[src/rtl/program_counter_unit.sv]
// -----------------------------------------------------------------------------
// program_counter_unit
//
// Fetch-stage program counter for the MIPS pipeline. Each cycle it selects the
// next fetch address with this priority: reset, exception, redirect, stall,
// return-stack pop, sequential. A small circular return-address stack (RAS)
// predicts the targets of jr $ra.
//
// Ports
//   Clk          in   rising-edge clock
//   Reset        in   synchronous, active-low reset
//   Stall        in   hold the PC and the RAS
//   Exception    in   load EXC_VECTOR
//   Redirect     in   load RedirectAddr (resolved taken branch or jump)
//   RedirectAddr in   redirect target
//   Call         in   fetched instruction is jal/jalr: push PCPlusInc
//   Return       in   fetched instruction is jr $ra: pop the predicted target
//   PCResult     out  current fetch address (registered)
//   PCPlusInc    out  PCResult + INC, combinational, wraps modulo 2^WIDTH
//   Misaligned   out  registered flag, set when PCResult[1:0] != 0
//   RasCount     out  number of valid RAS entries (registered)
// -----------------------------------------------------------------------------
module program_counter_unit #(
  parameter int unsigned       WIDTH        = 32,
  parameter logic [WIDTH-1:0]  RESET_VECTOR = 32'h0000_0000,
  parameter logic [WIDTH-1:0]  EXC_VECTOR   = 32'h8000_0180,
  parameter int unsigned       INC          = 4,
  parameter int unsigned       RAS_DEPTH    = 4
) (
  input  logic                           Clk,
  input  logic                           Reset,
  input  logic                           Stall,
  input  logic                           Exception,
  input  logic                           Redirect,
  input  logic [WIDTH-1:0]               RedirectAddr,
  input  logic                           Call,
  input  logic                           Return,
  output logic [WIDTH-1:0]               PCResult,
  output logic [WIDTH-1:0]               PCPlusInc,
  output logic                           Misaligned,
  output logic [$clog2(RAS_DEPTH+1)-1:0] RasCount
);

  localparam int unsigned CNT_W = $clog2(RAS_DEPTH + 1);
  localparam int unsigned PTR_W = (RAS_DEPTH > 1) ? $clog2(RAS_DEPTH) : 1;
  localparam logic [PTR_W-1:0] PTR_LAST = PTR_W'(RAS_DEPTH - 1);
  localparam logic [PTR_W-1:0] PTR_ONE  = PTR_W'(1);
  localparam logic [CNT_W-1:0] CNT_FULL = CNT_W'(RAS_DEPTH);
  localparam logic [CNT_W-1:0] CNT_ONE  = CNT_W'(1);

  typedef enum logic [1:0] {
    RAS_NONE,
    RAS_PUSH,
    RAS_POP,
    RAS_SWAP
  } ras_op_t;

  logic [WIDTH-1:0] ras [RAS_DEPTH];
  logic [PTR_W-1:0] wr_ptr;
  logic [PTR_W-1:0] top_ptr;
  logic [PTR_W-1:0] next_ptr;
  logic [WIDTH-1:0] pc_next;
  ras_op_t          ras_op;
  logic             ras_empty;

  assign PCPlusInc = PCResult + WIDTH'(INC);
  assign ras_empty = (RasCount == '0);

  // wr_ptr is the slot the next push writes; the top entry sits just below it.
  // Both wrap explicitly so RAS_DEPTH need not be a power of two. A push when
  // full simply overwrites the oldest entry, which is what a circular stack wants.
  assign top_ptr  = (wr_ptr == '0)       ? PTR_LAST : wr_ptr - PTR_ONE;
  assign next_ptr = (wr_ptr == PTR_LAST) ? '0       : wr_ptr + PTR_ONE;

  // Next-PC selection and RAS operation. A Return with an empty stack degrades
  // to plain sequential fetch (or a plain push if Call is also set), so the
  // count never underflows.
  always_comb begin
    pc_next = PCPlusInc;
    ras_op  = RAS_NONE;
    if (Exception) begin
      pc_next = EXC_VECTOR;
    end else if (Redirect) begin
      pc_next = RedirectAddr;
    end else if (Stall) begin
      pc_next = PCResult;
    end else if (Return && !ras_empty) begin
      pc_next = ras[top_ptr];
      ras_op  = Call ? RAS_SWAP : RAS_POP;
    end else if (Call) begin
      ras_op  = RAS_PUSH;
    end
  end

  // State update. Stack contents are deliberately left unreset: the count and
  // pointer reset to zero, so stale entries can never be popped.
  always_ff @(posedge Clk) begin
    if (!Reset) begin
      PCResult   <= RESET_VECTOR;
      Misaligned <= |RESET_VECTOR[1:0];
      RasCount   <= '0;
      wr_ptr     <= '0;
    end else begin
      PCResult   <= pc_next;
      Misaligned <= |pc_next[1:0];
      case (ras_op)
        RAS_PUSH: begin
          ras[wr_ptr] <= PCPlusInc;
          wr_ptr      <= next_ptr;
          if (RasCount != CNT_FULL) RasCount <= RasCount + CNT_ONE;
        end
        RAS_POP: begin
          wr_ptr   <= top_ptr;
          RasCount <= RasCount - CNT_ONE;
        end
        RAS_SWAP: begin
          ras[top_ptr] <= PCPlusInc;
        end
        default: begin
        end
      endcase
    end
  end

endmodule
[config.mk]
export PLATFORM = asap7
export DESIGN_NAME = program_counter_unit
export DESIGN_NICKNAME = d
export VERILOG_FILES = /design/src/rtl/program_counter_unit.sv
export SDC_FILE = /design/constraint.sdc
export NUM_CORES = 1
export LEC_CHECK = 0
export BUFFER_PORTS_ARGS = -buffer_cell BUFx2_ASAP7_75t_R
export CORE_ASPECT_RATIO = 1.5
export CORE_UTILIZATION = 35
export CORNER = BC
export DETAILED_ROUTE_END_ITERATION = 12
export GPL_TIMING_DRIVEN = 0
export SETUP_SLACK_MARGIN = 50.0
export SLEW_MARGIN = 25
export SYNTH_ARGS = -nofsm -noshare
export SYNTH_HDL_FRONTEND = slang
export SYNTH_SLANG_ARGS = --single-unit
export TNS_END_PERCENT = 5
[constraint.sdc]
# times in ps, capacitances in fF
create_clock -name Clk -period 590 [get_ports Clk]
set_input_delay 88.5 -clock Clk [delete_from_list [all_inputs] [get_ports Clk]]
set_output_delay 88.5 -clock Clk [all_outputs]
set_load 5 [all_outputs]
### After elaboration in Yosys (flattened, before gate mapping)

Memories as Yosys holds them, arrays and structs flattened.
Index checks and enable logic that the tools add are counted.

| cells by class | value |
|---|---|
| add/sub/neg operators | 5 |
| equal/unequal tests | 8 |
| muxes and demuxes | 24 |
| bitwise logic cells | 1 |
| reductions and logical operators | 9 |

Operators with widths:

| operator | count |
|---|---|
| two-way mux 32 bit | 5 |
| adder 32 x 3 -> 32 bit, second input constant | 1 |
| OR reduction 32 bit | 1 |
| two-way mux 2 bit | 7 |
| two-way mux 1 bit | 9 |
| equality test 2 bit, second input constant | 3 |
| one-hot mux 3 bit (2 select lines) | 1 |
| one-hot mux 2 bit (2 select lines) | 1 |
| OR reduction 2 bit | 2 |
| adder 3 x 1 -> 3 bit, second input constant | 1 |
| logical NOT 3 bit | 1 |
| two-way mux 3 bit | 1 |
| != test 3 x 1 -> 1 bit, second input constant | 1 |
| != test 3 bit, second input constant | 1 |
| subtractor 3 x 1 -> 3 bit, second input constant | 1 |
| adder 2 x 1 -> 2 bit, second input constant | 1 |
| equality test 2 x 1 -> 1 bit, second input constant | 1 |
| logical NOT 2 bit | 1 |
| != test 2 x 1 -> 1 bit, second input constant | 1 |
| != test 2 bit, second input constant | 1 |
| AND reduction 2 bit | 1 |
| nonzero test 2 bit | 1 |
| subtractor 2 x 1 -> 2 bit, second input constant | 1 |
| logical AND 1 bit | 1 |
| other kinds (2) | 2 |

| storage, ports and cells | value |
|---|---|
| bits in registers | 38 |
| memory bits (writable) | 128 |
| bits of input ports | 39 |
| output and inout bits | 68 |
| logic and storage cells | 54 |
| memories | 1 |

Memories:

| name | depth | bits a word | rd ports | clocked after memory_dff | write ports | RTL line | source |
|---|---|---|---|---|---|---|---|
| ras | 4 | 32 | 1 | 0 | 1 | 58 | `logic [WIDTH-1:0] ras [RAS_DEPTH];` |

### Depth between registers and ports, before layout

Gate-level depths: netlist (run 1).

| depth | value |
|---|---|
| depth after elaboration | 13 |
| depth in mapped cells | 9 |
| gate-level depth less buffers | 5 |

### Worst setup path before layout (run 1)

Ideal clock, no wire load.

| timing | value |
|---|---|
| path kind | register to output |
| start point | register PCResult[2] |
| end point | output port PCPlusInc[20] |
| arrival time | 214.4 ps |
| data required time | 501.5 ps |
| path slack | 287.1 ps |
| cell stages (with the launch flop) | 7 |
| path buffers | 2 |
| cells stage by stage | DFFHQNx1 -> BUFx6f -> OR5x1 -> BUFx6f -> OR4x2 -> OR4x1 -> AOI21x1 |

| on the way | value |
|---|---|
| word-level cells in the longest chain between the ends | 1 |

Ends and longest elaborated chain:

| item | RTL line | source |
|---|---|---|
| start, declared | 38 | `output logic [WIDTH-1:0] PCResult,` |
| start signal, assigned | 104 | `PCResult <= pc_next;` |
| adder 32 x 3 -> 32 bit | 66 | `assign PCPlusInc = PCResult + WIDTH'(INC);` |
| end, declared | 39 | `output logic [WIDTH-1:0] PCPlusInc,` |

Every way passes these cells.

### Final worst setup path (run 1)

| timing | value |
|---|---|
| start point | register PCResult[2] |
| end point | output port PCPlusInc[19] |

The elaborated chain is that of the path after synthesis.

==> summary.md, run 1 <==
| Metric | Value |
|---|---|
| Area leader, netlist | `DFFHQNx1` |
| Leak pwr | `103 nW` |
| FF-to-FF setup slack | `roughly 330 ps` |
| Root Driver | `BUFx8` |
| Total chip power | `approximately 1.3 mW` |
| Gate power share | `0.147` |
| Post_cts resized | `0` |
| Crit Path Max Fanout | `10` |
| Synth area leaders | `DFFHQNx1, OA21x2, NAND2x1` |
| Top Ports | `107` |
| Slew @ Worst Pin | `about 64 ps` |
| Total of max-cap violations | `0` |
| CP Capture Type | `primary output` |
| Drt total wl | `3.68 mm` |
| Crit path top cell by count | `BUFx6f` |
| Final non-filler cell total | `1298` |
| Register area | `48.4 sq um` |
| Cells after DPL | `1267` |
| Register area share after synthesis | `0.385` |
| Worst r2r path cells | `7` |
| 1st-iter DRT viols | `192` |
| Die Y | `25.2 microns` |
| Hold Path Depth | `2` |
| Power density over cell area | `roughly 8700 nW/um^2` |
| Diodes inserted | `0` |
| Max stage delay on crit path | `44 ps` |
| CORE AREA | `354 sq um` |
| Die span in x | `around 17 microns` |
| Worst hold-check path type | `register to register` |
| Tcrit/Tclk final | `0.654` |
| Sequential Power Share | `0.415` |
| Int Pwr | `952 uW` |
| RSZ-0062 raised after global routing | `no` |
| Drt wl/cell | `between 2 and 3 microns` |
| Switching power | `around 320 uW` |
| Most common cell after layout, fill and taps aside | `BUFx2` |
| Final setup fails | `0` |
| Vias in the first global route | `a little under 9k` |
| CTS tree | `done` |
| Post-CTS setup buffers | `0` |
| P&R area growth vs syn | `16.1%` |
| Clock Latency Late Sink | `63 ps` |
| Yosys reg bits | `approximately 170` |
| Status | `finished clean` |
| Die footprint | `441 sq um` |
| Yosys warnings | `1` |
| Syn_nets | `1033` |
| DRC Markers | `0` |
| H-tree lvl count | `4` |
| Clk_skew | `7.56 ps` |
| Clock buffer depth | `2` |
| Top-area cell type share of the netlist area | `0.385` |
| Routability Congestion | `approximately 0.6` |
| Fin Hold WS | `44.7 ps` |
| Fmax | `roughly 2600 MHz` |
| Global Route Usage Sum | `0.100` |
| Hold Violations, Final | `0` |
| Clock share of power | `0.438` |
| Worst EP required | `501 ps` |
| Buffers on Ports | `103` |
| Commonest non-fill, non-tap cells in the layout | `BUFx2, NAND2x1, DFFHQNx1` |
| CP max stage cell | `DFFHQNx1` |
| Clock slew at reported path FFs | `11 ps` |
| Pre-CTS setup slack | `270 ps` |
| Rel. slew slack | `0.801` |
| Global route total overflow | `0` |
| Min Clock Period, post-route | `slightly below 400 ps` |
| Crit path DAT | `297 ps` |
| Sw Share | `0.251` |
| Pre-Repair DR Iteration Count | `4` |
| CTS Sinks | `166` |
| Critical Path Start Type | `register` |
| Antenna viol nets, final | `0` |
| Final Worst Setup Slack | `204 ps` |
| Via count | `9770` |
| Largest net degree at the start of global routing | `17` |
| Fin. max-slew vios | `0` |
| Vias per inst | `7.53` |
| Number of library cell types mapped by synthesis | `33` |
| Num CTS Buffers | `17` |
| Fin Setup TNS | `0 ps` |
| Syn_area_per_cell | `0.127 sq um` |
| Multi-input logic area | `67.3 sq um` |
| Share of cells above drive strength 1 | `0.456` |
| Cell Area, Synth | `126 sq um` |
| Filler Cell Count | `1812` |
| CP Class | `register to primary output` |
| Hold-fix buffers, CTS | `0` |
| First-pass GRT wire length | `roughly 5.3 mm` |
| Final #Nets | `1155` |
| Peak VDD IR | `3.42 mV` |
| Initial core utilization | `0.355` |
| Post-Syn Instances | `994` |
| DP HPWL | `2.67 mm` |
| # rows | `85` |
| Cell-by-cell trace of the critical path | `BUFx6f -> OR5x1 -> BUFx6f -> OR4x2 -> OR3x1 -> AO22x2 -> BUFx6f -> BUFx2` |
## stage by stage
| step | utilization | cell area, sq um |
|---|---|---|
| detailed placement | 0.390 | 138 |
| finish | 0.412 | 146 |
| global route | 0.412 | 146 |
| floorplan | - | 126 |
| CTS | 0.412 | 146 |
| global placement | 0.390 | 138 |
## sequential cells by signal (all words and copies together), names as in the netlist
name,flops
PCResult,32
wr_ptr,2
ras,128
Misaligned,1
RasCount,3
## power groups by stage
stage / Clock [mW] / Combinational, mW / Sequential [mW]
2_1_floorplan: 0 / 0.155 / 0.537
3_3_place_gp: 0 / 0.186 / 0.540
3_5_place_dp: 0 / 0.186 / 0.540
4_1_cts: 0.560 / 0.187 / 0.527
5_1_grt: 0.572 / 0.195 / 0.529
6_report: 0.556 / 0.187 / 0.527
## critical path: cells and delay by family (launching register included)
kind	cells	cell delay (ps)
AOI/OAI and AO/OA	1	19
buffers and inverters	4	70
DFF	1	44
and+or+nand+nor	3	95
## final timing paths
path | to | from
setup / recovery | PCPlusInc[19] | PCResult[2]
hold / removal | ras[0][9] | ras[0][9]
hold reg to reg | ras[0][9] | ras[0][9]
setup reg to reg | ras[0][30] | wr_ptr[1]
## cells by family after synthesis
family,share of synthesized area
compound gates,0.284
simple gates,0.223
buf+inv,0.0806
flops,0.385
xor+xnor,0.0280
## final cells by class
type | count | area share
clock buffers | 23 | 0.0490
flip-flops and latches | 166 | 0.331
well taps | 170 | 0.0339
plain buffers | 80 | 0.0422
multi-input cells | 657 | 0.461
inverters | 91 | 0.0272
repair buffers | 103 | 0.0514
clock inverters | 8 | 0.00439
## metal layers
metal | vias to the layer above | global-route usage | wire length (microns)
M7 | - | 0 | 0
M6 | 0 | 0 | 0
M5 | 2 | 0.0267 | 87
M4 | 85 | 0.0238 | 302
M3 | 586 | 0.219 | 1940
M2 | 5451 | 0.214 | 1350
M1 | 3646 | - | -
## Yosys cell counts (all sizes together)
| library cell | number |
|---|---|
| OA21 | 163 |
| OA211 | 56 |
| OR2 | 26 |
| INV | 91 |
| AND3 | 17 |
| AND2 | 19 |
| XOR2 | 1 |
| AO221 | 20 |
| AO21 | 36 |
| NAND2 | 175 |
| AND4 | 3 |
| OA22 | 4 |
| OR4 | 23 |
| BUF | 80 |
| OR3 | 27 |
| NOR2 | 8 |
| AO22 | 4 |
| AO32 | 13 |
| OR5 | 7 |
| OA31 | 3 |
| AOI21 | 5 |
| XNOR2 | 21 |
| DFFHQN | 166 |
| OAI21 | 21 |
| AOI22 | 1 |
| NAND3 | 4 |
Note: power is estimated with default switching activity, not from simulation.
==> run 2, diff against run 1 <==
clock period = 320 ps   (was 590 ps; I/O delays follow)
==> run 2 against run 1 <==
The flow now finishes with violations (negative setup slack). First-iteration DRC count down 6.8%. Flip-flop and latch count unchanged. Via count increased by 0.76%.
==> summary.md, run 2 (synthesized netlist as in run 1, its figures left out) <==
| Metric | Value |
|---|---|
| Final setup fails | `8 (was 0)` |
| H-tree lvl count | `4 (unchanged)` |
| Initial core utilization | `0.355 (unchanged)` |
| Routed M4 length | `309 microns (was 302 microns)` |
| R2R Path Start | `wr_ptr[1] (unchanged)` |
| Slew @ Worst Pin | `63.6 ps (was 63.8 ps)` |
| Drt total wl | `3.70 mm (was 3.68 mm)` |
| Design area | `148 sq um (was 146 sq um)` |
| Worst EP required | `272 ps (was 501 ps)` |
| Hold Violations, Final | `0 (unchanged)` |
| Top Ports | `107 (unchanged)` |
| Critical Path Start Type | `register (unchanged)` |
| Cells after DPL | `1267 (unchanged)` |
| Final Core Density | `0.419 (was 0.412)` |
| Clk_skew | `7.70 ps (was 7.56 ps)` |
| CORE AREA | `354 sq um (unchanged)` |
| Worst Hold Launch | `Reset (was ras[0][9])` |
| 1st-iter DRT viols | `179 (was 192)` |
| Clock slew at reported path FFs | `11 ps (about the same)` |
| Buffers on Ports | `103 (unchanged)` |
| DP Area | `138 sq um (unchanged)` |
| Peak VDD IR | `6.30 mV (was 3.42 mV)` |
| Max reg flops | `128 (unchanged)` |
| Min Clock Period, post-route | `332 ps` |
| Crit Path Max Fanout | `5 (was 10)` |
| CTS tree | `done (unchanged)` |
| Most common cell after layout, fill and taps aside | `NAND2x1 (was BUFx2)` |
| Hold Path Depth | `3 (was 2)` |
| Final #Nets | `1162 (was 1155)` |
| Hold-fix buffers, CTS | `0 (unchanged)` |
| Die Y | `25.2 microns (unchanged)` |
| Global route total overflow | `0 (unchanged)` |
| Clock buffer depth | `2 (unchanged)` |
| Via count | `9844 (was 9770)` |
| Clock Latency Late Sink | `63 ps (about the same)` |
| # rows | `85 (unchanged)` |
| Filler Cell Count | `1829 (was 1812)` |
| RSZ-0062 raised after global routing | `yes (was no)` |
| Num CTS Buffers | `17 (unchanged)` |
| Drt wl/cell | `2.83 microns (was 2.84 microns)` |
| Status | `complete, but fails checks (was finished clean)` |
| Die footprint | `441 sq um (unchanged)` |
| Worst r2r path cells | `7 (unchanged)` |
| CP Class | `register to primary output (unchanged)` |
| Global Route Usage Sum | `0.101 (was 0.100)` |
| Vias in the first global route | `8791 (was 8742)` |
| Crit path DAT | `284 ps (was 297 ps)` |
| Failing checks | `negative setup slack` |
| Top reg by flops | `ras (unchanged)` |
| Register area | `48.4 sq um (unchanged)` |
| FF-to-FF setup slack | `64 ps (was 333 ps)` |
| Die span in x | `17.5 microns (unchanged)` |
| Final Worst Setup Slack | `-11.6 ps (was 204 ps)` |
| Share of cells above drive strength 1 | `0.461 (was 0.456)` |
| Commonest non-fill, non-tap cells in the layout | `NAND2x1, DFFHQNx1, OA21x2 (was BUFx2, NAND2x1, DFFHQNx1)` |
| Pre-Repair DR Iteration Count | `5 (was 4)` |
| Power density over cell area | `15800 nW/um^2 (was 8700 nW/um^2)` |
| M3 wire length | `1.95 mm (was 1.94 mm)` |
| Leak pwr | `106 nW (was 103 nW)` |
| DRC Markers | `0 (unchanged)` |
| CP Capture Type | `primary output (unchanged)` |
| Fmax | `3020 MHz` |
| First-pass GRT wire length | `5.29 mm (was 5.27 mm)` |
| Routability Congestion | `0.594 (unchanged)` |
| Largest net degree at the start of global routing | `17 (unchanged)` |
| Worst hold-check path type | `primary input to register (was register to register)` |
| Tcrit/Tclk final | `1.04` |
| Hold EP | `RasCount[1] (was ras[0][9])` |
| Multi-input logic area | `67.5 sq um (was 67.3 sq um)` |
| WL M2 | `1.35 mm (about the same)` |
| Rel. slew slack | `0.801 (about the same)` |
| CTS Sinks | `166 (unchanged)` |
| Fin. max-slew vios | `0 (unchanged)` |
| R2R Path End | `ras[0][30] (unchanged)` |
| Final non-filler cell total | `1305 (was 1298)` |
| Antenna viol nets, final | `0 (unchanged)` |
| P&R area growth vs syn | `17.9% (was 16.1%)` |
| Vias per inst | `7.54 (was 7.53)` |
| Root Driver | `BUFx8 (unchanged)` |
| Total of max-cap violations | `0 (unchanged)` |
| Regs by FF count | `ras x128, PCResult x32, RasCount x3 (unchanged)` |
| Diodes inserted | `0 (unchanged)` |
| DP HPWL | `2.67 mm (unchanged)` |
==> run 2: critical path, stage by stage (launching register included) <==
cell and delay (ps):
DFFHQNx1 44, BUFx6f 17, BUFx3 13, OR4x1 31
OR4x1 36, OR3x1 31, XNOR2x2 29, BUFx3 19
==> run 2: worst max path at each step <==
| stage | from | to | slack, ps |
|---|---|---|---|
| after detailed placement | PCResult[2] | PCPlusInc[19] | 40 |
| after global placement | PCResult[2] | PCPlusInc[20] | 39 |
| final | PCResult[2] | PCPlusInc[31] | -12 |
| after global routing | PCResult[2] | PCPlusInc[19] | -19 |
| after CTS | PCResult[2] | PCPlusInc[19] | -12 |
| after floorplan | PCResult[2] | PCPlusInc[20] | 58 |
==> run 2: metal layers <==
metal	global-route usage	up-vias
M5	0.0269	2
M4	0.0236	88
M3	0.219	613
M2	0.215	5481
M6	0	0
M7	0	-
M1	-	3660
==> run 2: repair_timing <==
action / 4_1_cts / 5_1_grt
pin swaps: 22 / 17
endpoints found under the setup margin: 25 / 28
setup buffers: 5 / 2
gates resized for setup: 64 / 4
==> run 2: stage by stage <==
step | setup slack [ps] | hold slack (ps) | power, mW | setup TNS, ps
3_5_place_dp | 40.4 | 43.8 | 1.34 | 0
3_3_place_gp | 39.0 | 43.9 | 1.34 | 0
6_report | -11.6 | 6.93 | 2.35 | -39.3
5_1_grt | -18.6 | 4.79 | 2.40 | -150
4_1_cts | -11.9 | 3.95 | 2.36 | -49.4
2_1_floorplan | 57.6 | 43.0 | 1.27 | 0
==> run 2: power breakdown <==
group	switching (mW)	internal, mW	leakage, nW	total [mW]
logic	0.162	0.192	75.7	0.354
clock network	0.364	0.661	7.70	1.02
registers	0.0624	0.909	23.0	0.972
==> run 2: cell type report <==
class,count,area share
Clock inverter,8,0.00432
Timing Repair Buffer,110,0.0640
Buffer,80,0.0421
Tap cell,170,0.0334
Inverter,91,0.0269
Clock buffer,23,0.0483
Multi-Input combinational cell,657,0.455
Sequential cell,166,0.326
==> run 3, diff against run 2 <==
==> constraint.sdc (replaced) <==
# times in ps, capacitances in fF
create_clock -name Clk -period 320 [get_ports Clk]
set_input_delay 64 -clock Clk [delete_from_list [all_inputs] [get_ports Clk]]
set_output_delay 64 -clock Clk [all_outputs]
set_load 5 [all_outputs]
==> run 3 against run 2 <==
The run still ends with negative setup slack unresolved. Total power rose by 3.1%. Critical endpoint is now PCPlusInc[19]. Hold slack better by 16 ps. Via count increased by 1.8%. Critical path depth increased by 1. Die area did not move. Global-route usage about the same. First-iteration DRC count rose by 35%. Largest power group unchanged.
==> summary.md, run 3 (synthesized netlist as in run 1, its figures left out) <==
| Metric | Value |
|---|---|
| Min Clock Period, post-route | `351 ps (was 332 ps)` |
| Die Y | `25.2 microns (unchanged)` |
| DP Area | `138 sq um (about the same)` |
| Vias per inst | `7.67 (was 7.54)` |
| Initial core utilization | `0.355 (unchanged)` |
| Hold Path Depth | `3 (unchanged)` |
| Max reg flops | `128 (unchanged)` |
| Global Route Usage Sum | `0.101 (about the same)` |
| DRC Markers | `0 (unchanged)` |
| Final Worst Setup Slack | `-30.6 ps (was -11.6 ps)` |
| Buffers on Ports | `103 (unchanged)` |
| Worst r2r path cells | `7 (unchanged)` |
| Hold Violations, Final | `0 (unchanged)` |
| P&R area growth vs syn | `18.7% (was 17.9%)` |
| Drt total wl | `3.70 mm (about the same)` |
| 1st-iter DRT viols | `241 (was 179)` |
| Max stage delay on crit path | `46 ps (was 44 ps)` |
| CTS tree | `done (unchanged)` |
| Clock slew at reported path FFs | `11 ps (about the same)` |
| Die footprint | `441 sq um (unchanged)` |
| Status | `complete, but fails checks (unchanged)` |
| Pre-Repair DR Iteration Count | `4 (was 5)` |
| Global route total overflow | `0 (unchanged)` |
| Leak pwr | `107 nW (was 106 nW)` |
| Design area | `149 sq um (was 148 sq um)` |
| Clk_skew | `5.34 ps (was 7.70 ps)` |
| Top reg by flops | `ras (unchanged)` |
| Total of max-cap violations | `0 (unchanged)` |
| H-tree lvl count | `4 (unchanged)` |
| Largest net degree at the start of global routing | `17 (unchanged)` |
| R2R Path End | `ras[0][6] (was ras[0][30])` |
| Hold EP | `RasCount[1] (unchanged)` |
| Cells after DPL | `1267 (unchanged)` |
| Fmax | `2850 MHz (was 3020 MHz)` |
| Worst hold-check path type | `primary input to register (unchanged)` |
| Commonest non-fill, non-tap cells in the layout | `NAND2x1, DFFHQNx1, OA21x2 (unchanged)` |
| Worst Hold Launch | `Reset (unchanged)` |
| Peak VDD IR | `5.75 mV (was 6.30 mV)` |
| Crit Path Max Fanout | `8 (was 5)` |
| Worst EP required | `256 ps (was 272 ps)` |
| CP Class | `register to primary output (unchanged)` |
| Rel. slew slack | `0.801 (about the same)` |
| Clock Latency Late Sink | `61 ps (was 63 ps)` |
| Critical Path Start Type | `register (unchanged)` |
| Fin Hold WS | `23.4 ps (was 6.93 ps)` |
| Total chip power | `2.42 mW (was 2.35 mW)` |
| Clock buffer depth | `2 (unchanged)` |
| # rows | `85 (unchanged)` |
| Tcrit/Tclk final | `1.10 (was 1.04)` |
| Final non-filler cell total | `1307 (was 1305)` |
| CORE AREA | `354 sq um (unchanged)` |
| Final #Nets | `1163 (was 1162)` |
| CP Capture Type | `primary output (unchanged)` |
| FF-to-FF setup slack | `62 ps (was 64 ps)` |
| Slew @ Worst Pin | `63.8 ps (was 63.6 ps)` |
| Via count | `10.0k (was 9844)` |
| Filler Cell Count | `1846 (was 1829)` |
| DP HPWL | `2.68 mm (was 2.67 mm)` |
| RSZ-0062 raised after global routing | `yes (unchanged)` |
| Regs by FF count | `ras x128, PCResult x32, RasCount x3 (unchanged)` |
| Crit path top cell by count | `BUFx6f` |
| Final setup fails | `20 (was 8)` |
| R2R Path Start | `wr_ptr[1] (unchanged)` |
| Drt wl/cell | `2.83 microns (about the same)` |
| Final Core Density | `0.421 (was 0.419)` |
| Routability Congestion | `0.588 (was 0.594)` |
| Failing checks | `negative setup slack (unchanged)` |
| Die span in x | `17.5 microns (unchanged)` |
| CTS Sinks | `166 (unchanged)` |
| CP max stage cell | `DFFHQNx2 (was DFFHQNx1)` |
| First-pass GRT wire length | `5.31 mm (was 5.29 mm)` |
| Root Driver | `BUFx8 (unchanged)` |
| Cell-by-cell trace of the critical path | `BUFx6f -> OR5x1 -> BUFx6f -> OR4x2 -> OR3x1 -> AO22x2 -> BUFx6f -> BUFx6f (was BUFx6f -> BUFx3 -> OR4x1 -> OR4x1 -> OR3x1 -> XNOR2x2 -> BUFx3)` |
| Top Ports | `107 (unchanged)` |
| Power density over cell area | `16200 nW/um^2 (was 15800 nW/um^2)` |
| Share of cells above drive strength 1 | `0.463 (was 0.461)` |
| Vias in the first global route | `8930 (was 8791)` |
| Num CTS Buffers | `17 (unchanged)` |
| Antenna viol nets, final | `0 (unchanged)` |
| Most common cell after layout, fill and taps aside | `NAND2x1 (unchanged)` |
| Crit path DAT | `287 ps (was 284 ps)` |
| Fin. max-slew vios | `0 (unchanged)` |
| Diodes inserted | `0 (unchanged)` |
-- run 3: cell count changes in the layout (fill, tap and decap cells not counted), moves of 2 or more --
cell          previous run  this run
INVx6                    0         2
BUFx12                   2         5
BUFx3                   20        25
INVx3                    6         2
BUFx6f                  20        16
CKINVDCx5p33             0         2
BUFx2                  148       146
-- run 3: worst max-delay path by stage --
stage                          to  slack [ps]         from  cells after the start
floorplan           PCPlusInc[20]          44  PCResult[2]                      6
global placement    PCPlusInc[20]          22  PCResult[2]                      7
detailed placement  PCPlusInc[20]          22  PCResult[2]                      7
CTS                 PCPlusInc[19]         -31  PCResult[2]                      8
global route        PCPlusInc[19]         -37  PCResult[2]                      8
finish              PCPlusInc[19]         -31  PCResult[2]                      8
-- run 3: where the power goes --
part | total, mW | internal (mW) | switching, mW
Clock | 1.10 | 0.722 | 0.376
Combinational | 0.355 | 0.192 | 0.162
Sequential | 0.972 | 0.909 | 0.0630
Total | 2.42 | 1.82 | 0.601
-- run 3: repair_timing --
action | CTS | global route
hold buffers | 0 | 0
endpoints found under the setup margin | 26 | 29
pin swaps | 14 | 8
setup buffers | 5 | 3
gates resized for setup | 62 | 0
-- run 3: cell type report --
class,count,area [sq um],share of cell area
clock inverters,7,1.12,0.00752
well taps,170,4.96,0.0332
plain buffers,80,6.24,0.0418
clock buffers,25,7.79,0.0521
flip-flops and latches,166,48.4,0.324
inverters,91,3.99,0.0267
multi-input cells,657,67.5,0.452
repair buffers,111,9.39,0.0629
-- run 3: worst max-delay path: cells and delay by family (launching register included) --
family / cells / cell delay [ps]
AOI/OAI and AO/OA: 1 / 20
buffers and inverters: 4 / 61
DFF: 1 / 46
and+or+nand+nor: 3 / 92
-- run 3: through the flow --
| stage | setup slack, ps | setup TNS (ps) |
|---|---|---|
| 3_5_place_dp | 21.7 | 0 |
| 5_1_grt | -36.9 | -518 |
| 2_1_floorplan | 44.0 | 0 |
| 6_report | -30.6 | -372 |
| 3_3_place_gp | 21.6 | 0 |
| 4_1_cts | -31.2 | -343 |
-- run 3: metal layers --
metal | wire length (microns) | up-vias | GRT usage
M1 | - | 3663 | -
M2 | 1320 | 5655 | 0.215
M3 | 1930 | 603 | 0.217
M4 | 332 | 103 | 0.0249
M5 | 109 | 0 | 0.0296
M6 | 0 | 0 | 0
M7 | 0 | - | 0
